This design was run with a modified .lib file in place of the original IHP SG13G2 PDK's. Gate delays, capacitances and power were changed (see the excerpt below), so these are not the results of the original IHP SG13G2. The PDK's .lef, .gds and wire RC files are unchanged.

===== src/rtl/dual_issue_queue.sv =====
// rtl/dual_issue_queue.sv - fetch-to-decode instruction queue with dual-issue slots A/B
// Dual issue is enabled by defining DIQ_DUAL_ISSUE_EN; otherwise slot B is permanently empty.
module dual_issue_queue #(
    parameter int DATA_WIDTH = 32,
    parameter int DEPTH      = 8
) (
    input  logic                     clk_i,
    input  logic                     rst_n_i,
    input  logic                     FetchValid_i,
    input  logic [DATA_WIDTH-1:0]    FetchInstrA_i,
    input  logic [DATA_WIDTH-1:0]    FetchInstrB_i,
    output logic                     FetchReady_o,
    input  logic                     Stall_i,
    input  logic                     Flush_i,
    output logic [DATA_WIDTH-1:0]    InstrA_o,
    output logic [DATA_WIDTH-1:0]    InstrB_o,
    output logic                     ValidA_o,
    output logic                     ValidB_o,
    output logic [$clog2(DEPTH):0]   Count_o
);
    localparam int PW = $clog2(DEPTH);
    localparam int CW = PW + 1;
    localparam logic [DATA_WIDTH-1:0] NOP = DATA_WIDTH'(32'h00000013);

    logic [DATA_WIDTH-1:0] mem [DEPTH];
    logic [PW-1:0]         head;
    logic [PW-1:0]         tail;
    logic [CW-1:0]         count;
    logic [DATA_WIDTH-1:0] slot_a;
    logic                  valid_a;
    logic [DATA_WIDTH-1:0] h0;
    logic                  push;
    logic                  dual;
    logic [CW-1:0]         pop;
    logic [CW-1:0]         pop_eff;

    assign FetchReady_o = (count <= CW'(DEPTH - 2));
    assign push         = FetchValid_i && FetchReady_o;
    assign h0           = mem[head];
    assign Count_o      = count;
    assign InstrA_o     = slot_a;
    assign ValidA_o     = valid_a;

`ifdef DIQ_DUAL_ISSUE_EN
    logic [DATA_WIDTH-1:0] h1;
    logic                  alu_a;
    logic                  alu_b;
    logic                  wr_a;
    logic                  wr_b;
    logic                  raw;
    logic                  waw;
    logic [DATA_WIDTH-1:0] slot_b;
    logic                  valid_b;

    assign h1    = mem[head + PW'(1)];
    assign alu_a = (h0[6:0] == 7'd19) || (h0[6:0] == 7'd51);
    assign alu_b = (h1[6:0] == 7'd19) || (h1[6:0] == 7'd51);
    assign wr_a  = alu_a && (h0[11:7] != 5'd0);
    assign wr_b  = alu_b && (h1[11:7] != 5'd0);
    // rs2 only counts as a source for register-register ops
    assign raw   = wr_a && ((h1[19:15] == h0[11:7]) ||
                            ((h1[6:0] == 7'd51) && (h1[24:20] == h0[11:7])));
    assign waw   = wr_a && wr_b && (h0[11:7] == h1[11:7]);
    assign dual  = (count >= CW'(2)) && alu_a && alu_b && !raw && !waw;

    always_ff @(posedge clk_i) begin
        if (!rst_n_i || Flush_i) begin
            slot_b  <= NOP;
            valid_b <= 1'b0;
        end else if (!Stall_i) begin
            slot_b  <= dual ? h1 : NOP;
            valid_b <= dual;
        end
    end

    assign InstrB_o = slot_b;
    assign ValidB_o = valid_b;
`else
    assign dual     = 1'b0;
    assign InstrB_o = NOP;
    assign ValidB_o = 1'b0;
`endif

    assign pop     = (count == '0) ? CW'(0) : (dual ? CW'(2) : CW'(1));
    assign pop_eff = Stall_i ? CW'(0) : pop;

    always_ff @(posedge clk_i) begin
        if (rst_n_i && !Flush_i && push) begin
            mem[tail]          <= FetchInstrA_i;
            mem[tail + PW'(1)] <= FetchInstrB_i;
        end
    end

    always_ff @(posedge clk_i) begin
        if (!rst_n_i) begin
            head    <= '0;
            tail    <= '0;
            count   <= '0;
            slot_a  <= NOP;
            valid_a <= 1'b0;
        end else if (Flush_i) begin
            head    <= tail;
            count   <= '0;
            slot_a  <= NOP;
            valid_a <= 1'b0;
        end else begin
            if (push) begin
                tail <= tail + PW'(2);
            end
            if (!Stall_i) begin
                head    <= head + pop[PW-1:0];
                slot_a  <= (count != '0) ? h0 : NOP;
                valid_a <= (count != '0);
            end
            count <= count + (push ? CW'(2) : CW'(0)) - pop_eff;
        end
    end
endmodule


===== config.mk =====
export PLATFORM = ihp-sg13g2
export DESIGN_NAME = dual_issue_queue
export DESIGN_NICKNAME = d
export VERILOG_FILES = /design/src/rtl/dual_issue_queue.sv
export SDC_FILE = /design/constraint.sdc
export NUM_CORES = 1
export LEC_CHECK = 0
export BUFFER_PORTS_ARGS = -buffer_cell sg13g2_buf_1
export CAP_MARGIN = 20
export CORE_MARGIN = 24
export CORE_UTILIZATION = 40
export CTS_CLUSTER_DIAMETER = 100
export CTS_CLUSTER_SIZE = 6
export DETAILED_ROUTE_END_ITERATION = 10
export LIB_FILES = /design/modified/sg13g2_stdcell_typ_1p20V_25C.lib
export PLACE_DENSITY_LB_ADDON = 0.2
export SYNTH_ARGS = -nofsm -noshare
export SYNTH_HDL_FRONTEND = slang
export SYNTH_SLANG_ARGS = --single-unit
export TNS_END_PERCENT = 5

===== constraint.sdc =====
create_clock -name clk_i -period 2 [get_ports clk_i]
set_input_delay 0.4 -clock clk_i [delete_from_list [all_inputs] [get_ports clk_i]]
set_output_delay 0.4 -clock clk_i [all_outputs]
set_load 0.05 [all_outputs]

===== ihp-sg13g2_excerpts/config.mk =====
# From ihp-sg13g2/config.mk (excerpt)
# A value set with ?= is a default, which the design's own settings replace.
export DONT_USE_CELLS += \
sg13g2_lgcp_1 \
sg13g2_sighold \
sg13g2_slgcp_1 \
sg13g2_dfrbp_2
export IO_PLACER_V ?= Metal2
export IO_PLACER_H ?= Metal3
export MIN_ROUTING_LAYER    ?= Metal2
export MAX_ROUTING_LAYER    ?= Metal5

===== ihp-sg13g2_excerpts/tech.lef =====
# From ihp-sg13g2/lef/sg13g2_tech.lef (excerpt)
LAYER Metal1
  TYPE ROUTING ;
  DIRECTION HORIZONTAL ;
  PITCH 0.42 ;
  WIDTH 0.16 ;
END Metal1
LAYER Metal2
  TYPE ROUTING ;
  DIRECTION VERTICAL ;
  PITCH 0.48 ;
  WIDTH 0.20 ;
END Metal2
LAYER Metal3
  TYPE ROUTING ;
  DIRECTION HORIZONTAL ;
  PITCH 0.42 ;
  WIDTH 0.20 ;
END Metal3
LAYER Metal4
  TYPE ROUTING ;
  DIRECTION VERTICAL ;
  PITCH 0.48 ;
  WIDTH 0.20 ;
END Metal4
LAYER Metal5
  TYPE ROUTING ;
  DIRECTION HORIZONTAL ;
  PITCH 0.42 ;
  WIDTH 0.20 ;
END Metal5
# From ihp-sg13g2/lef/sg13g2_stdcell.lef (excerpt)
SITE CoreSite
  CLASS CORE ;
  SIZE 0.48 BY 3.78 ;
END CoreSite

===== ihp-sg13g2_excerpts/setRC.tcl =====
# From ihp-sg13g2/setRC.tcl (excerpt)
# Resistance in kohm and capacitance in pF, per um of wire. Final timing uses extracted values instead.
set_layer_rc -layer Metal2 -resistance 2.53519E-03 -capacitance 1.69121E-04
set_layer_rc -layer Metal3 -resistance 1.54329E-03 -capacitance 1.82832E-04
set_layer_rc -layer Metal4 -resistance 6.31424E-04 -capacitance 1.66454E-04
set_layer_rc -layer Metal5 -resistance 6.84051E-04 -capacitance 8.57431E-05
set_wire_rc -signal -resistance 2.07259E-03 -capacitance 1.73072E-04
set_wire_rc -clock -resistance 2.48603E-03 -capacitance 1.44812E-04

===== ihp-sg13g2_excerpts/modified/cells.lib =====
/* Modified .lib (not the original IHP SG13G2 values) */
/* An excerpt, not the whole library; the values are the modified ones that the flow read. Cells:
   for some kinds of gate, the type with the most instances after synthesis of the first run. It
   also covers part of the worst setup path after synthesis of the first run. Delay tables are given
   for some arcs of that path, cut to the rows and columns near its slews and loads. Where several
   tables fit an arc's edges, the slowest sets its delay; tables that set no delay on this path are
   left out. The other tables are samples, cut to their first index points. Other cells, attributes
   and tables are omitted. */
/* /design/modified/sg13g2_stdcell_typ_1p20V_25C.lib (modified) */
library (sg13g2_stdcell_typ_1p20V_25C) {
  delay_model : table_lookup;
  capacitive_load_unit (1,pf);
  leakage_power_unit : "1pW";
  time_unit : "1ns";
  voltage_unit : "1V";
  nom_voltage : 1.2;
  power_lut_template (POWER_7x7ds1) {
    variable_1 : input_transition_time;
    variable_2 : total_output_net_capacitance;
  }
  lu_table_template (TIMING_DELAY_7x7ds1) {
    variable_1 : input_net_transition;
    variable_2 : total_output_net_capacitance;
  }
  power_lut_template (passive_POWER_7x1ds1) {
    variable_1 : input_transition_time;
  }
  cell (sg13g2_a22oi_1) {
    area : 10.8486;
    cell_leakage_power : 93.0396;
    pin (Y) {
      direction : "output";
      function : "!((A1*A2)+(B1*B2))";
      max_capacitance : 0.3;
      timing () {
        related_pin : "A1";
        timing_sense : negative_unate;
        timing_type : combinational;
        cell_rise (TIMING_DELAY_7x7ds1) {
          index_1 ("0.0186, 0.0966");
          index_2 ("0.001, 0.0234, 0.039");
          values ( \
            "0.0551568, 0.189261, 0.281256", \
            "0.0836686, 0.223233, 0.315608" \
          );
        }
      }
      internal_power () {
        related_pin : "B2";
        rise_power (POWER_7x7ds1) {
          index_1 ("0.0186, 0.0966");
          index_2 ("0.001, 0.0234, 0.039");
          values ( \
            "0.00174652, 0.00191144, 0.00190348", \
            "0.00156779, 0.00175883, 0.00179961" \
          );
        }
      }
    }
    pin (A1) {
      direction : "input";
      capacitance : 0.00356915;
    }
    pin (A2) {
      direction : "input";
      capacitance : 0.00356004;
    }
    pin (B1) {
      direction : "input";
      capacitance : 0.00349355;
    }
    pin (B2) {
      direction : "input";
      capacitance : 0.0034677;
    }
  }
  cell (sg13g2_and4_1) {
    area : 14.5152;
    cell_leakage_power : 109.374;
    pin (X) {
      direction : "output";
      function : "(A*B*C*D)";
      max_capacitance : 0.3;
      timing () {
        related_pin : "A";
        timing_sense : positive_unate;
        timing_type : combinational;
        cell_rise (TIMING_DELAY_7x7ds1) {
          index_1 ("0.0186, 0.0966");
          index_2 ("0.001, 0.0234");
          values ( \
            "0.121748, 0.210416", \
            "0.15393, 0.243332" \
          );
        }
      }
    }
    pin (A) {
      direction : "input";
      capacitance : 0.00239347;
    }
    pin (B) {
      direction : "input";
      capacitance : 0.00252075;
    }
    pin (C) {
      direction : "input";
      capacitance : 0.0025161;
    }
    pin (D) {
      direction : "input";
      capacitance : 0.00252414;
    }
  }
  cell (sg13g2_buf_1) {
    area : 7.2576;
    cell_leakage_power : 49.6426;
    pin (X) {
      direction : "output";
      function : "A";
      max_capacitance : 0.3;
    }
    pin (A) {
      direction : "input";
      capacitance : 0.00321401;
    }
  }
  cell (sg13g2_buf_8) {
    area : 23.5872;
    pin (X) {
      direction : "output";
      function : "A";
      max_capacitance : 2.4;
      timing () {
        related_pin : "A";
        timing_sense : positive_unate;
        timing_type : combinational;
        cell_fall (TIMING_DELAY_7x7ds1) {
          index_1 ("0.0966, 0.174, 0.3294");
          index_2 ("0.001, 0.1872, 0.312");
          values ( \
            "0.140277, 0.233731, 0.283821", \
            "0.174912, 0.271396, 0.321506", \
            "0.224944, 0.328271, 0.378465" \
          );
        }
      }
    }
    pin (A) {
      direction : "input";
      capacitance : 0.0121634;
    }
  }
  cell (sg13g2_dfrbpq_1) {
    area : 48.9888;
    cell_leakage_power : 336.941;
    pin (Q) {
      direction : "output";
      function : "IQ";
      max_capacitance : 0.3;
      timing () {
        related_pin : "CLK";
        timing_sense : non_unate;
        timing_type : rising_edge;
        cell_fall (TIMING_DELAY_7x7ds1) {
          index_1 ("0.0186, 0.0966");
          index_2 ("0.039, 0.0648");
          values ( \
            "0.346098, 0.42722", \
            "0.399876, 0.480955" \
          );
        }
      }
    }
    pin (CLK) {
      direction : "input";
      capacitance : 0.00321283;
      internal_power () {
        rise_power (passive_POWER_7x1ds1) {
          index_1 ("0.0186, 0.0966, 0.174");
          values ( \
            "0.00784323, 0.00756895, 0.0075877" \
          );
        }
      }
    }
    pin (D) {
      direction : "input";
      capacitance : 0.00164676;
    }
    pin (RESET_B) {
      direction : "input";
      capacitance : 0.00590053;
    }
    ff (IQ,IQN) {
      clear : "RESET_B'";
      clocked_on : "CLK";
      next_state : "D";
    }
  }
  cell (sg13g2_inv_1) {
    area : 5.4432;
    cell_leakage_power : 44.7323;
    pin (Y) {
      direction : "output";
      function : "!(A)";
      max_capacitance : 0.3;
      timing () {
        related_pin : "A";
        timing_sense : negative_unate;
        timing_type : combinational;
        cell_rise (TIMING_DELAY_7x7ds1) {
          index_1 ("0.0186, 0.0966, 0.174");
          index_2 ("0.001, 0.0234");
          values ( \
            "0.0164518, 0.0679175", \
            "0.0318667, 0.101903", \
            "0.0395674, 0.128824" \
          );
        }
      }
    }
    pin (A) {
      direction : "input";
      capacitance : 0.00364166;
    }
  }
  cell (sg13g2_mux2_1) {
    area : 18.144;
    cell_leakage_power : 197.071;
    pin (X) {
      direction : "output";
      function : "(!S*A0)+(S*A1)";
      max_capacitance : 0.3;
      timing () {
        related_pin : "S";
        timing_sense : negative_unate;
        timing_type : combinational;
        when : "(A0 * !A1)";
        cell_rise (TIMING_DELAY_7x7ds1) {
          index_1 ("0.0186, 0.0966");
          index_2 ("0.001, 0.0234, 0.039");
          values ( \
            "0.165254, 0.26427, 0.326736", \
            "0.212874, 0.312039, 0.374526" \
          );
        }
      }
      internal_power () {
        related_pin : "S";
        rise_power (POWER_7x7ds1) {
          index_1 ("0.0186, 0.0966, 0.174");
          index_2 ("0.001, 0.0234");
          values ( \
            "0.00490146, 0.00510698", \
            "0.00485213, 0.00504723", \
            "0.00483528, 0.00499215" \
          );
        }
      }
    }
    pin (A0) {
      direction : "input";
      capacitance : 0.0040596;
    }
    pin (A1) {
      direction : "input";
      capacitance : 0.00421153;
    }
    pin (S) {
      direction : "input";
      capacitance : 0.00737345;
    }
  }
  cell (sg13g2_nand2_1) {
    area : 7.2576;
    cell_leakage_power : 37.373;
    pin (Y) {
      direction : "output";
      function : "!(A*B)";
      max_capacitance : 0.3;
    }
    pin (A) {
      direction : "input";
      capacitance : 0.00274163;
    }
    pin (B) {
      direction : "input";
      capacitance : 0.00282921;
    }
  }
  cell (sg13g2_nand2b_2) {
    area : 14.5152;
    pin (Y) {
      direction : "output";
      function : "!(!A_N*B)";
      max_capacitance : 0.6;
      timing () {
        related_pin : "A_N";
        timing_sense : positive_unate;
        timing_type : combinational;
        cell_fall (TIMING_DELAY_7x7ds1) {
          index_1 ("0.0186, 0.0966");
          index_2 ("0.001, 0.0468");
          values ( \
            "0.104425, 0.233409", \
            "0.15176, 0.281022" \
          );
        }
      }
    }
    pin (A_N) {
      direction : "input";
      capacitance : 0.0020897;
    }
    pin (B) {
      direction : "input";
      capacitance : 0.00533488;
    }
  }
  cell (sg13g2_nor2b_1) {
    area : 9.072;
    cell_leakage_power : 65.129;
    pin (Y) {
      direction : "output";
      function : "!(A+!B_N)";
      max_capacitance : 0.3;
    }
    pin (A) {
      direction : "input";
      capacitance : 0.00286501;
    }
    pin (B_N) {
      direction : "input";
      capacitance : 0.00222061;
    }
  }
  cell (sg13g2_nor3_2) {
    area : 16.3296;
    pin (Y) {
      direction : "output";
      function : "!(A+B+C)";
      max_capacitance : 0.6;
      timing () {
        related_pin : "C";
        timing_sense : negative_unate;
        timing_type : combinational;
        cell_rise (TIMING_DELAY_7x7ds1) {
          index_1 ("0.0186, 0.0966, 0.174");
          index_2 ("0.001, 0.0468");
          values ( \
            "0.0481498, 0.263667", \
            "0.0723085, 0.294153", \
            "0.0871427, 0.325986" \
          );
        }
      }
    }
    pin (A) {
      direction : "input";
      capacitance : 0.0056445;
    }
    pin (B) {
      direction : "input";
      capacitance : 0.00563676;
    }
    pin (C) {
      direction : "input";
      capacitance : 0.00546041;
    }
  }
  cell (sg13g2_o21ai_1) {
    area : 9.072;
    cell_leakage_power : 89.9144;
    pin (Y) {
      direction : "output";
      function : "!((A1+A2)*B1)";
      max_capacitance : 0.3;
      timing () {
        related_pin : "A1";
        timing_sense : negative_unate;
        timing_type : combinational;
        cell_rise (TIMING_DELAY_7x7ds1) {
          index_1 ("0.0186, 0.0966");
          index_2 ("0.001, 0.0234");
          values ( \
            "0.0554784, 0.18561", \
            "0.0791391, 0.212507" \
          );
        }
      }
    }
    pin (A1) {
      direction : "input";
      capacitance : 0.00337155;
    }
    pin (A2) {
      direction : "input";
      capacitance : 0.0033406;
    }
    pin (B1) {
      direction : "input";
      capacitance : 0.00320963;
    }
  }
  cell (sg13g2_or2_1) {
    area : 9.072;
    cell_leakage_power : 76.9797;
    pin (X) {
      direction : "output";
      function : "(A+B)";
      max_capacitance : 0.3;
      timing () {
        related_pin : "A";
        timing_sense : positive_unate;
        timing_type : combinational;
        cell_rise (TIMING_DELAY_7x7ds1) {
          index_1 ("0.0186, 0.0966");
          index_2 ("0.001, 0.0234");
          values ( \
            "0.077786, 0.168831", \
            "0.129072, 0.220839" \
          );
        }
      }
    }
    pin (A) {
      direction : "input";
      capacitance : 0.00333281;
    }
    pin (B) {
      direction : "input";
      capacitance : 0.00310111;
    }
  }
  cell (sg13g2_tiehi) {
    area : 7.2576;
    cell_leakage_power : 41.2269;
    pin (L_HI) {
      direction : "output";
      function : "1";
    }
  }
  cell (sg13g2_xnor2_1) {
    area : 14.5152;
    cell_leakage_power : 79.8545;
    pin (Y) {
      direction : "output";
      function : "!(A^B)";
      max_capacitance : 0.3;
      timing () {
        related_pin : "A";
        timing_sense : non_unate;
        timing_type : combinational;
        cell_rise (TIMING_DELAY_7x7ds1) {
          index_1 ("0.0186, 0.0966");
          index_2 ("0.001, 0.0234");
          values ( \
            "0.0478686, 0.164045", \
            "0.0721053, 0.192353" \
          );
        }
      }
    }
    pin (A) {
      direction : "input";
      capacitance : 0.00573423;
    }
    pin (B) {
      direction : "input";
      capacitance : 0.00519008;
    }
  }
}

# results with the modified .lib
After elaboration in Yosys (flattened, before gate mapping)
Memories as Yosys holds them, arrays and structs flattened. A register that Yosys moved wholly into a read port is not among the register bits.
Cells that the tools add are included.
{"block": "word_totals", "mem_count": 1, "out_inout_bits": 71, "inputBits": 69, "ramBits": 256, "regBits": 43, "elab_cells": 33}
{"block": "classes", "mux": 10, "n_addsub": 5, "eq_ne": 1, "n_reduce_logical": 8, "order_cmp": 1, "n_bitwise": 2}
{"memory": "mem", "words": 8, "word_bits": 32, "read_ports": 1, "rd_clocked_by_memory_dff": 1, "wr": 2, "line_no": "25", "rtl": "logic [DATA_WIDTH-1:0] mem [DEPTH];"}
{"op": "$mux W32", "count": 1}
{"op": "$mux W3", "count": 4}
{"op": "$add A4 B2 Y4", "count": 1}
{"op": "$le A4 B3 Y1 const B", "count": 1}
{"op": "$logic_not A4 Y1", "count": 1}
{"op": "$mux W1", "count": 4}
{"op": "$reduce_bool A4 Y1", "count": 1}
{"op": "$sub A4 B1 Y4", "count": 1}
{"op": "$add A3 B1 Y3", "count": 1}
{"op": "$add A3 B1 Y3 const B", "count": 1}
{"op": "$add A3 B2 Y3 const B", "count": 1}
{"op": "$logic_and A1 B1 Y1", "count": 3}
{"op": "$mux W2", "count": 1}
{"op": "$ne A2 B1 Y1 const B", "count": 1}
{"op": "$not A1 Y1", "count": 2}
{"op": "$reduce_and A2 Y1", "count": 1}
{"op": "$reduce_or A2 Y1", "count": 1}
{"op": "$logic_not A1 Y1", "count": 1}

Longest topological paths before layout
Gate-level depths: netlist of the first run.
{"block": "logic_depth", "ltp_word": 7, "mapped_depth": 8, "mapped_depth_nobuf": 4}

Worst setup path after synthesis of the first run
OpenSTA, ideal clock, no wires.
{"block": "synth_path", "path_type": "flip-flop to flip-flop", "start": "register count[3] (netlist: Count_o[3])", "end": "memory mem[0][0]", "arrival_ns": 1.801, "path_stages_with_launch": 8, "path_buffers": 3, "path_slack_ns": 0.025, "required_ns": 1.826, "period_less_slack_ns": 1.975, "setup_time_ns": 0.174, "cell_sequence": "dfrbpq_1 -> buf_8 -> nand2b_2 -> nor3_2 -> nand4_1 -> buf_8 -> buf_16 -> mux2_1"}
{"element": "start, declared", "line_no": "28", "rtl": "logic [CW-1:0] count;"}
{"element": "start signal, assigned", "line_no": "115", "rtl": "count <= count + (push ? CW'(2) : CW'(0)) - pop_eff;"}
{"element": "end, declared", "line_no": "25"}

Final worst setup path of the first run
{"block": "layout_path", "start": "register count[0] (netlist: Count_o[0])", "end": "output Count_o[0]"}
{"element": "end, declared", "line_no": "19", "rtl": "output logic [$clog2(DEPTH):0] Count_o"}
No word-level cell between the ends.

Use of the excerpt's cells after synthesis of the first run
{"cell_type": "dfrbpq_1", "count": 301, "area_um2": 14745.6}
{"cell_type": "mux2_1", "count": 282, "area_um2": 5116.6}
{"cell_type": "buf_1", "count": 49, "area_um2": 355.6}
{"cell_type": "inv_1", "count": 39, "area_um2": 212.3}
{"cell_type": "a22oi_1", "count": 33, "area_um2": 358.0}
{"cell_type": "buf_8", "count": 23, "area_um2": 542.5}
{"cell_type": "o21ai_1", "count": 9, "area_um2": 81.6}
{"cell_type": "nor2b_1", "count": 7, "area_um2": 63.5}
{"cell_type": "xnor2_1", "count": 5, "area_um2": 72.6}
{"cell_type": "and4_1", "count": 4, "area_um2": 58.1}
{"cell_type": "nand2_1", "count": 3, "area_um2": 21.8}
{"cell_type": "or2_1", "count": 2, "area_um2": 18.1}
{"cell_type": "nor3_2", "count": 1, "area_um2": 16.3}
{"cell_type": "nand2b_2", "count": 1, "area_um2": 14.5}
{"cell_type": "tiehi", "count": 1, "area_um2": 7.3}
{"cell_type": "other types (17)", "count": 121, "area_um2": 3271.4}
{"cell_type": "total", "count": 881, "area_um2": 24955.8}

Cell delays on the worst setup path before layout of the first run
OpenSTA, ideal clock, no wires.
{"block": "synth_launch", "path_type": "flip-flop to flip-flop", "launch_clk_at_ns": 0.0000}
{"cell_type": "dfrbpq_1", "pins": "CLK to Q", "edge_in_out": "rise to fall", "in_slew_ns": 0.0000, "fanout": 2, "load_pF": 0.0620, "arc_delay_ns": 0.4055, "t_out_ns": 0.4055}
{"cell_type": "buf_8", "pins": "A to X", "edge_in_out": "fall to fall", "in_slew_ns": 0.2748, "fanout": 9, "load_pF": 0.0257, "arc_delay_ns": 0.2208, "t_out_ns": 0.6262}
{"cell_type": "nand2b_2", "pins": "A_N to Y", "edge_in_out": "fall to fall", "in_slew_ns": 0.0507, "fanout": 3, "load_pF": 0.0114, "arc_delay_ns": 0.1533, "t_out_ns": 0.7795}
{"cell_type": "nor3_2", "pins": "C to Y", "edge_in_out": "fall to rise", "in_slew_ns": 0.0617, "fanout": 5, "load_pF": 0.0159, "arc_delay_ns": 0.1328, "t_out_ns": 0.9123}
{"cell_type": "nand4_1", "pins": "D to Y", "edge_in_out": "rise to fall", "in_slew_ns": 0.1444, "fanout": 1, "load_pF": 0.0120, "arc_delay_ns": 0.2606, "t_out_ns": 1.1729}
{"cell_type": "buf_8", "pins": "A to X", "edge_in_out": "fall to fall", "in_slew_ns": 0.2100, "fanout": 10, "load_pF": 0.1720, "arc_delay_ns": 0.2766, "t_out_ns": 1.4495}
{"cell_type": "buf_16", "pins": "A to X", "edge_in_out": "fall to fall", "in_slew_ns": 0.1154, "fanout": 10, "load_pF": 0.0731, "arc_delay_ns": 0.1670, "t_out_ns": 1.6165}
{"cell_type": "mux2_1", "pins": "S to X", "edge_in_out": "fall to rise", "in_slew_ns": 0.0458, "fanout": 1, "load_pF": 0.0016, "arc_delay_ns": 0.1847, "t_out_ns": 1.8011}
{"block": "synth_capture", "arrival_ns": 1.8011, "required_ns": 1.8260, "path_slack_ns": 0.0249}

# results with the modified .lib
==> results_dict.tcl, run 1 <==
set metrics [dict create \
    clk_latency_ps 570 \
    wl_per_cell_um 29.87 \
    start_util 0.4070 \
    crit_chain "buf_1 > buf_1" \
    netSwitchingPower_w 0.003399 \
    die_y_um 297.8 \
    syn-cell-area_um2 24960 \
    path_max_fanout 8 \
    cts_tree "built" \
    power.internal_w 0.01028 \
    grt_max_degree 9 \
    n_tap_cell 0 \
    ir_worst_vdd_uv 7445 \
    cp_num_buf_inv 2 \
    mostFrequentLayoutCells "304 x tiehi, 301 x dfrbpq_1, 282 x mux2_1, 133 x buf_1, 64 x mux4_1" \
    worst_hold_path.num_cells 3 \
    cts.reportedPaths.clkPinSlew_ps 40 \
    clk_path_buf_depth 3 \
    drt-total-wl_um 41750 \
    seq_area_frac_synth 0.5909 \
    finClkSkew_ps 17.39 \
    ys_warn_count 1 \
    power_frac_seq 0.518 \
    hpwl_um 31650 \
    finalCritPeriodShare 0.9226 \
    via_count 7600 \
    tns_ps 0 \
    critPathArrivalTime_ps 1450 \
    critPathKind "reg2out" \
    cp_top_family "buffers and inverters" \
    port_buffers 106 \
    grt_overflow 0 \
    die_width_um 297.8 \
    antenna_found_initial 0 \
    area_growth_pct 25.09 \
    cts_root_buf "buf_8" \
    critical_path_depth 2 \
    crit_path_frequent_cell "buf_1" \
    p_comb_frac 0.078 \
    maxCapViolCount 0 \
    rsz0062_at_grt "false" \
    ff_latch_area_um2 14750 \
    ys_seq_elements 301 \
    clkPwrFrac 0.404 \
    worstPathRequired_ps 1600 \
    holdCritPathClass "in2reg" \
    setup_viol_count_final 0 \
    coreArea_um2 61330 \
    num_rows 65 \
    switching_share 0.2485 \
    cts_max_level 3 \
    grt_pass1_vias 8717 \
    final_common_cell "tiehi" \
    n_antenna_cell 0 \
    first_pass_iters 4 \
    ff2ff_path_depth 6 \
    pin_count 140 \
    cpPeakStageDelay_ps 380 \
    startpoint_type "flop" \
    ant_nets 0 \
    endpoint_kind "primary output" \
    finalWorstSetupSlack_ps 154.8 \
    global_route.usage.metal3 0.1094 \
    top_usage_layer "Metal2" \
    drive_gt1_frac 0.1094 \
    final_nets 1462 \
    drv_fanout 0 \
    slowest_stage "buf_1" \
    grt_use_metal4 0 \
    routed_via_density 5.436 \
    cts_hold_buf 0 \
    slew_headroom 0.8503 \
    ys_types 32 \
    gp_congestion 0.5260 \
    track_usage 0.06231 \
    die-area_um2 88680 \
    avgSynthCellArea_um2 28.33 \
    drt_iter0_markers 165 \
    syn_inst 881 \
    slew_viol_final 0 \
    pre_cts_ws_ps -88.83 \
    cts_sinks 301 \
    multiInputGateArea_um2 8631 \
    p_total_w 0.01368 \
    tightestPinTransition_ps 375.2 \
    fmax_mhz 541.9 \
    grt_pass1_wl_um 64040 \
    cts_inserted_buffers 60 \
    nFillCells 3230 \
    metal2_usage 0.1427 \
    period_needed_ps 1845 \
    hold_viol 0 \
    drc 0 \
    p_per_area_nw_per_um2 438.2 \
    status "finished clean" \
    p_leak_nw 1469 \
]
## power groups by stage
stage	combinational [W]	sequential, W	clock [W]
finish	0.00107	0.00708	0.00552
global route	0.00121	0.00717	0.00586
CTS	0.00108	0.00710	0.00561
detailed placement	0.00107	0.00717	0
global placement	0.00106	0.00715	0
floorplan	0.000817	0.00705	0
## cell type report
type | instances | share of cell area
clock buffers | 66 | 0.08840
clock inverters | 1 | 0.0003487
inverters | 39 | 0.006800
multi-input cells | 446 | 0.2765
flip-flops and latches | 301 | 0.4723
tie cells | 334 | 0.07765
repair buffers | 211 | 0.07800
## layer usage
| layer | share of wire | wire (um) |
|---|---|---|
| Metal2 | 0.52 | 21720 |
| Metal3 | 0.48 | 19970 |
| Metal4 | 0.0014 | 59 |
| Metal5 | 0 | 0 |
## path summary, 6_finish.rpt
check / start / endpoint / slack [ps]
max reg2reg: flop / InstrA_o[11] / 160
min reg2reg: InstrA_o[1] / InstrA_o[1] / 400
min: rst_n_i / flop / 170
max: Count_o[0] / Count_o[0] / 150
## stage by stage
step           area, um^2  hold slack [ps]    util  instances
2_1_floorplan       27370            403.8       -       1213
3_3_place_gp        28440            381.8  0.4637       1331
3_5_place_dp        28440            383.9  0.4637       1331
4_1_cts             31210            145.2  0.5089       1398
5_1_grt             31220            146.0  0.5091       1398
6_report            31220            170.9  0.5091       1398
## synthesized netlist by cell type (all sizes together)
cell | count | area (um^2)
nor3 | 3 | 34.47
nand2b | 3 | 32.66
o21ai | 9 | 81.65
nand3b | 1 | 12.70
inv | 39 | 212.3
nand3 | 2 | 18.14
dfrbpq | 301 | 14750
xor2 | 1 | 14.52
nor2b | 7 | 63.50
and2 | 2 | 18.14
a22oi | 33 | 358.0
nand4 | 1 | 10.89
a21oi | 11 | 99.79
buf | 93 | 1355
nor2 | 6 | 43.55
or2 | 2 | 18.14
tielo | 1 | 7.258
mux4 | 64 | 2439
nor4 | 2 | 21.77
and3 | 1 | 12.70
and4 | 4 | 58.06
tiehi | 1 | 7.258
mux2 | 286 | 5196
xnor2 | 5 | 72.58
nand2 | 3 | 21.77
## kinds of logic (layout without fill, tap and decap cells)
group / count (synthesis) / count (layout) / synth area share
AND/OR/NAND/NOR: 37 / 37 / 0.01469
other: 2 / 334 / 0.0005816
buffers and inverters: 132 / 317 / 0.06282
XOR/XNOR: 6 / 6 / 0.003490
multiplexers: 350 / 350 / 0.3059
flip-flops: 301 / 301 / 0.5909
AO/OA/AOI/OAI: 53 / 53 / 0.02162
## worst reg2reg max path, stage by stage (launching register included)
cell and delay, ps:
dfrbpq_1 400, buf_8 240, buf_4 270, mux4_1 390, mux2_1 240, a22oi_1 120
inv_1 30
## registers in the layout, summed over array words and instances (netlist names), named ones only
register / flops
Count_o: 4
InstrA_o: 32
ValidA_o: 1
head: 3
mem: 256
tail: 2
## timing repair
action | in CTS | in global routing
setup buffers | 0 | 0
endpoints found under the setup margin | 1 | 23
pin swaps | 0 | 1
gates resized for setup | 1 | 4
Power figures use the tool's default switching activity.
==> run 2: changes to the inputs <==
--- a/config.mk
+++ b/config.mk
@@ -14,6 +14,7 @@
 export DETAILED_ROUTE_END_ITERATION = 10
 export LIB_FILES = /design/modified/sg13g2_stdcell_typ_1p20V_25C.lib
 export PLACE_DENSITY_LB_ADDON = 0.2
+export RECOVER_POWER = 25
 export SYNTH_ARGS = -nofsm -noshare
 export SYNTH_HDL_FRONTEND = slang
 export SYNTH_SLANG_ARGS = --single-unit
# results with the modified .lib
==> run 2 against run 1 <==
  * Clock skew is essentially flat
  * Largest cell class unchanged
  * Combinational power hardly changed
  * Die area is the same
  * Via count about the same
  * Fmax is 2.1% lower
  * Worst setup slack lost 40 ps
  * Worst hold slack is essentially flat
  * Design area shrank 0.15%
==> results_dict.tcl, run 2 (same netlist as run 1, synthesis figures left out) <==
set metrics [dict create \
    status "finished clean" \
    dpl.cell_count 1331 \
    first_pass_iters 4 \
    n_antenna_cell 0 \
    cts_setup_buffers 0 \
    slowest_stage "and4_1" \
    cts_root_buf "buf_8" \
    num_rows 65 \
    endpoint_kind "flop" \
    rsz0062_at_grt "false" \
    p_per_area_nw_per_um2 438.8 \
    clk_path_buf_depth 3 \
    period_needed_ps 1885 \
    final_util 0.5083 \
    crit_chain "nand2b_2 > nor3_2 > and4_1 > buf_8 > buf_1 > mux2_1" \
    pin_count 140 \
    grt_max_degree 9 \
    cp_num_buf_inv 2 \
    path_max_fanout 8 \
    startpoint_type "flop" \
    antenna_found_initial 0 \
    via_count 7593 \
    cts_sinks 301 \
    critPathArrivalTime_ps 2280 \
    hpwl_um 31650 \
    slew_viol_final 0 \
    die-area_um2 88680 \
    worstPathRequired_ps 2400 \
    track_usage 0.06231 \
    port_buffers 106 \
    start_util 0.4070 \
    wl_per_cell_um 29.89 \
    holdCritPathClass "in2reg" \
    grt_pass1_wl_um 64040 \
    drv_fanout 0 \
    final_common_cell "tiehi" \
    cts_max_level 3 \
    fmax_mhz 530.4 \
    final_nets 1462 \
    largest_reg_flops 256 \
    cts_tree "built" \
    maxCapViolCount 0 \
    clk_latency_ps 570 \
    cts.reportedPaths.clkPinSlew_ps 40 \
    critPathKind "reg2reg" \
    area_growth_pct 24.90 \
    tightestPinTransition_ps 375.2 \
    ant_nets 0 \
    cp_top_family "simple AND/OR/NAND/NOR gates" \
    ir_worst_vdd_uv 7444 \
    coreArea_um2 61330 \
    setup_viol_count_final 0 \
    cts_inserted_buffers 60 \
    fin_cells 1398 \
    mostFrequentLayoutCells "304 x tiehi, 301 x dfrbpq_1, 282 x mux2_1, 134 x buf_1, 64 x mux4_1" \
    p_leak_nw 1470 \
    grt_overflow 0 \
    drt-total-wl_um 41780 \
    cts_hold_buf 0 \
    drt_iter0_markers 167 \
    finalCritPeriodShare 0.9426 \
    cpPeakStageDelay_ps 310 \
    top_register "mem" \
    routed_via_density 5.431 \
    drc 0 \
    drive_gt1_frac 0.1087 \
    gp_congestion 0.5260 \
    die_width_um 297.8 \
    nFillCells 3237 \
    hold_viol 0 \
    n_tap_cell 0 \
    grt_pass1_vias 8717 \
    slew_headroom 0.8503 \
    die_y_um 297.8 \
    finClkSkew_ps 17.38 \
]
==> run 2: cell types whose count changed in the layout (fill, tap and decap cells not counted) <==
cell and delta:
buf_1 +1, buf_2 +4, buf_4 -3, buf_8 -2
==> run 2: layout make-up <==
class / instances / area (um^2) / share of cell area
clock buffer: 66 / 2760 / 0.08853
clock inverter: 1 / 10.89 / 0.0003492
inverter: 39 / 212.3 / 0.006810
multi-input combinational: 446 / 8631 / 0.2769
sequential: 301 / 14750 / 0.4730
tie: 334 / 2424 / 0.07776
timing repair buffer: 211 / 2388 / 0.07660
==> run 2: per-stage QoR <==
step / setup TNS (ps) / hold slack [ps] / area, um^2 / total power (W) / setup slack (ps)
5_1_grt: 0 / 146.0 / 31170 / 0.01423 / 6.528
3_5_place_dp: -4020 / 383.9 / 28440 / 0.008237 / -88.83
3_3_place_gp: -2553 / 381.8 / 28440 / 0.008212 / -80.24
6_report: 0 / 170.8 / 31170 / 0.01368 / 114.8
4_1_cts: 0 / 145.2 / 31210 / 0.01380 / 32.63
2_1_floorplan: 0 / 403.8 / 27370 / 0.007869 / 24.89
==> run 2: report_power, final <==
group	total [W]	internal [W]	switching (W)
Clock	0.00552	0.00312	0.00240
Sequential	0.00708	0.00668	0.000407
Combinational	0.00107	0.000482	0.000590
==> run 2: tightest hold or removal path: cells and delay by family <==
| kind | cells | cell delay [ps] |
|---|---|---|
| compound gates | 2 | 110 |
| buf+inv | 1 | 180 |
==> run 2: metal layers <==
layer   vias up  GRT usage  wire length, um
Metal1     4204          -                -
Metal2     3369     0.1427            21770
Metal3       20     0.1094            19960
Metal4        0          0               49
Metal5        -          0                0
==> run 2: what timing repair did <==
item / in CTS / in global routing
setup endpoints to repair: 1 / 23
pin swaps: 0 / 1
resized for setup: 1 / 4
==> run 2: worst paths after layout <==
path	cells after the start	startpoint	to	slack [ps]
setup / recovery	6	Count_o[3]	mem[4][12]	110
hold / removal	3	rst_n_i	flop	170
setup reg to reg	6	Count_o[3]	mem[4][12]	110
hold reg to reg	2	InstrA_o[1]	InstrA_o[1]	400
==> run 3: changes to the inputs <==
--- a/config.mk
+++ b/config.mk
@@ -13,7 +13,6 @@
 export CTS_CLUSTER_SIZE = 6
 export DETAILED_ROUTE_END_ITERATION = 10
 export LIB_FILES = /design/modified/sg13g2_stdcell_typ_1p20V_25C.lib
-export PLACE_DENSITY_LB_ADDON = 0.2
 export RECOVER_POWER = 25
 export SYNTH_ARGS = -nofsm -noshare
 export SYNTH_HDL_FRONTEND = slang
# results with the modified .lib
==> run 3 against run 2 <==
  * Die area did not move
  * Worst setup slack got worse by 31 ps
  * Via count fell by 0.94%
  * Combinational power barely moved
  * Non-clock buffer count fell by 1
  * Critical path type unchanged
  * Largest cell class unchanged
  * Largest power group unchanged
==> results_dict.tcl, run 3 (same netlist as run 1, synthesis figures left out) <==
set metrics [dict create \
    rsz0062_at_grt "true" \
    cts_inserted_buffers 60 \
    clk_path_buf_depth 3 \
    dpl.cell_count 1329 \
    slew_headroom 0.8310 \
    cts_sinks 301 \
    endpoint_kind "flop" \
    holdCritPathClass "in2reg" \
    final_cell_area_um2 31160 \
    cts_tree "built" \
    cpPeakStageDelay_ps 430 \
    final_nets 1461 \
    cts_hold_buf 0 \
    n_antenna_cell 0 \
    maxCapViolCount 0 \
    area_growth_pct 24.85 \
    cp_top_family "buffers and inverters" \
    drt_iter0_markers 192 \
    track_usage 0.06248 \
    fin_cells 1397 \
    startpoint_type "flop" \
    drc 0 \
    finalCritPeriodShare 0.9582 \
    clkPwrFrac 0.403 \
    num_rows 65 \
    drv_fanout 0 \
    finalWorstSetupSlack_ps 83.54 \
    multiInputGateArea_um2 8629 \
    port_buffers 106 \
    crit_path_frequent_cell "buf_1" \
    hold_viol 0 \
    clk_latency_ps 570 \
    drive_gt1_frac 0.1067 \
    slew_viol_final 0 \
    slowest_stage "mux4_1" \
    power.internal_w 0.01028 \
    start_util 0.4070 \
    grt_max_degree 9 \
    critPathArrivalTime_ps 2330 \
    final_common_cell "tiehi" \
    largest_reg_flops 256 \
    switching_share 0.2485 \
    fmax_mhz 521.8 \
    routed_via_density 5.384 \
    crit_chain "buf_1 > buf_1 > mux4_1 > mux2_1 > a22oi_1 > inv_1" \
    antenna_found_initial 0 \
    mostFrequentLayoutCells "304 x tiehi, 301 x dfrbpq_1, 282 x mux2_1, 135 x buf_1, 64 x mux4_1" \
    nFillCells 3182 \
    die_y_um 297.8 \
    gp_congestion 0.5170 \
    grt_overflow 0 \
    cts_max_level 3 \
    path_max_fanout 6 \
    die_width_um 297.8 \
    pin_count 140 \
    pre_cts_ws_ps -360.1 \
    dpl_cell_area_um2 28410 \
    cts_root_buf "buf_8" \
    netSwitchingPower_w 0.003399 \
    wl_per_cell_um 30.10 \
    critPathKind "reg2reg" \
    ff_latch_area_um2 14750 \
    tightestPinTransition_ps 423.8 \
    die-area_um2 88680 \
    p_total_w 0.01368 \
    p_per_area_nw_per_um2 439.0 \
    drt-total-wl_um 42050 \
    cts.reportedPaths.clkPinSlew_ps 40 \
    setup_viol_count_final 0 \
    status "finished clean" \
    grt_pass1_vias 8679 \
    grt_pass1_wl_um 64170 \
    first_pass_iters 4 \
    via_count 7522 \
    coreArea_um2 61330 \
    finClkSkew_ps 14.61 \
    cp_num_buf_inv 3 \
    n_tap_cell 0 \
    top_register "mem" \
    p_comb_frac 0.078 \
    p_leak_nw 1476 \
    power_frac_seq 0.519 \
    ant_nets 0 \
    ir_worst_vdd_uv 4059 \
    period_needed_ps 1916 \
    worstPathRequired_ps 2410 \
    hpwl_um 32080 \
    tns_ps 0 \
]
-- run 3: what timing repair did --
action	CTS	global route
cloned	0	0
setup endpoints to repair	60	5
gates resized for setup	0	3
pin swaps	1	0
setup buffers	1	0
-- run 3: path summary, 6_finish.rpt --
path,to,from,depth (start not counted),slack (ps)
max reg2reg,InstrA_o[7],flop,6,80
min reg2reg,InstrA_o[4],InstrA_o[4],2,410
min,tail[1],Flush_i,4,180
max,InstrA_o[7],flop,6,80
-- run 3: layer usage --
metal   share of wire  wire length, um  GRT usage  up-vias
Metal1              -                -          -     4199
Metal2           0.53            22440     0.1483     3304
Metal3           0.46            19490     0.1055       19
Metal4         0.0026              111          0        0
Metal5              0                0          0        -
-- run 3: final cells by class --
type / count / share of cell area
clock inverter: 1 / 0.0003494
sequential: 301 / 0.4732
tie: 334 / 0.07780
timing repair buffer: 210 / 0.07628
multi-input combinational: 446 / 0.2769
clock buffer: 66 / 0.08857
inverter: 39 / 0.006813
-- run 3: power groups by stage --
| stage | combinational, W | clock, W | sequential, W |
|---|---|---|---|
| final | 0.00107 | 0.00552 | 0.00710 |
| after global routing | 0.00120 | 0.00583 | 0.00718 |
| after CTS | 0.00107 | 0.00558 | 0.00711 |
| after detailed placement | 0.00106 | 0 | 0.00718 |
| after global placement | 0.00104 | 0 | 0.00716 |
| after floorplan | 0.000817 | 0 | 0.00705 |
-- run 3: tightest hold or removal path: cells and delay by family --
family / cells / cell delay, ps
simple gates: 2 / 160
buf+inv: 1 / 90
xor+xnor: 1 / 60
-- run 3: through the flow --
| step | hold WS (ps) | util |
|---|---|---|
| floorplan | 403.8 | - |
| global placement | 380.5 | 0.4632 |
| detailed placement | 391.9 | 0.4632 |
| CTS | 147.1 | 0.5086 |
| global route | 161.0 | 0.5081 |
| finish | 180.5 | 0.5081 |
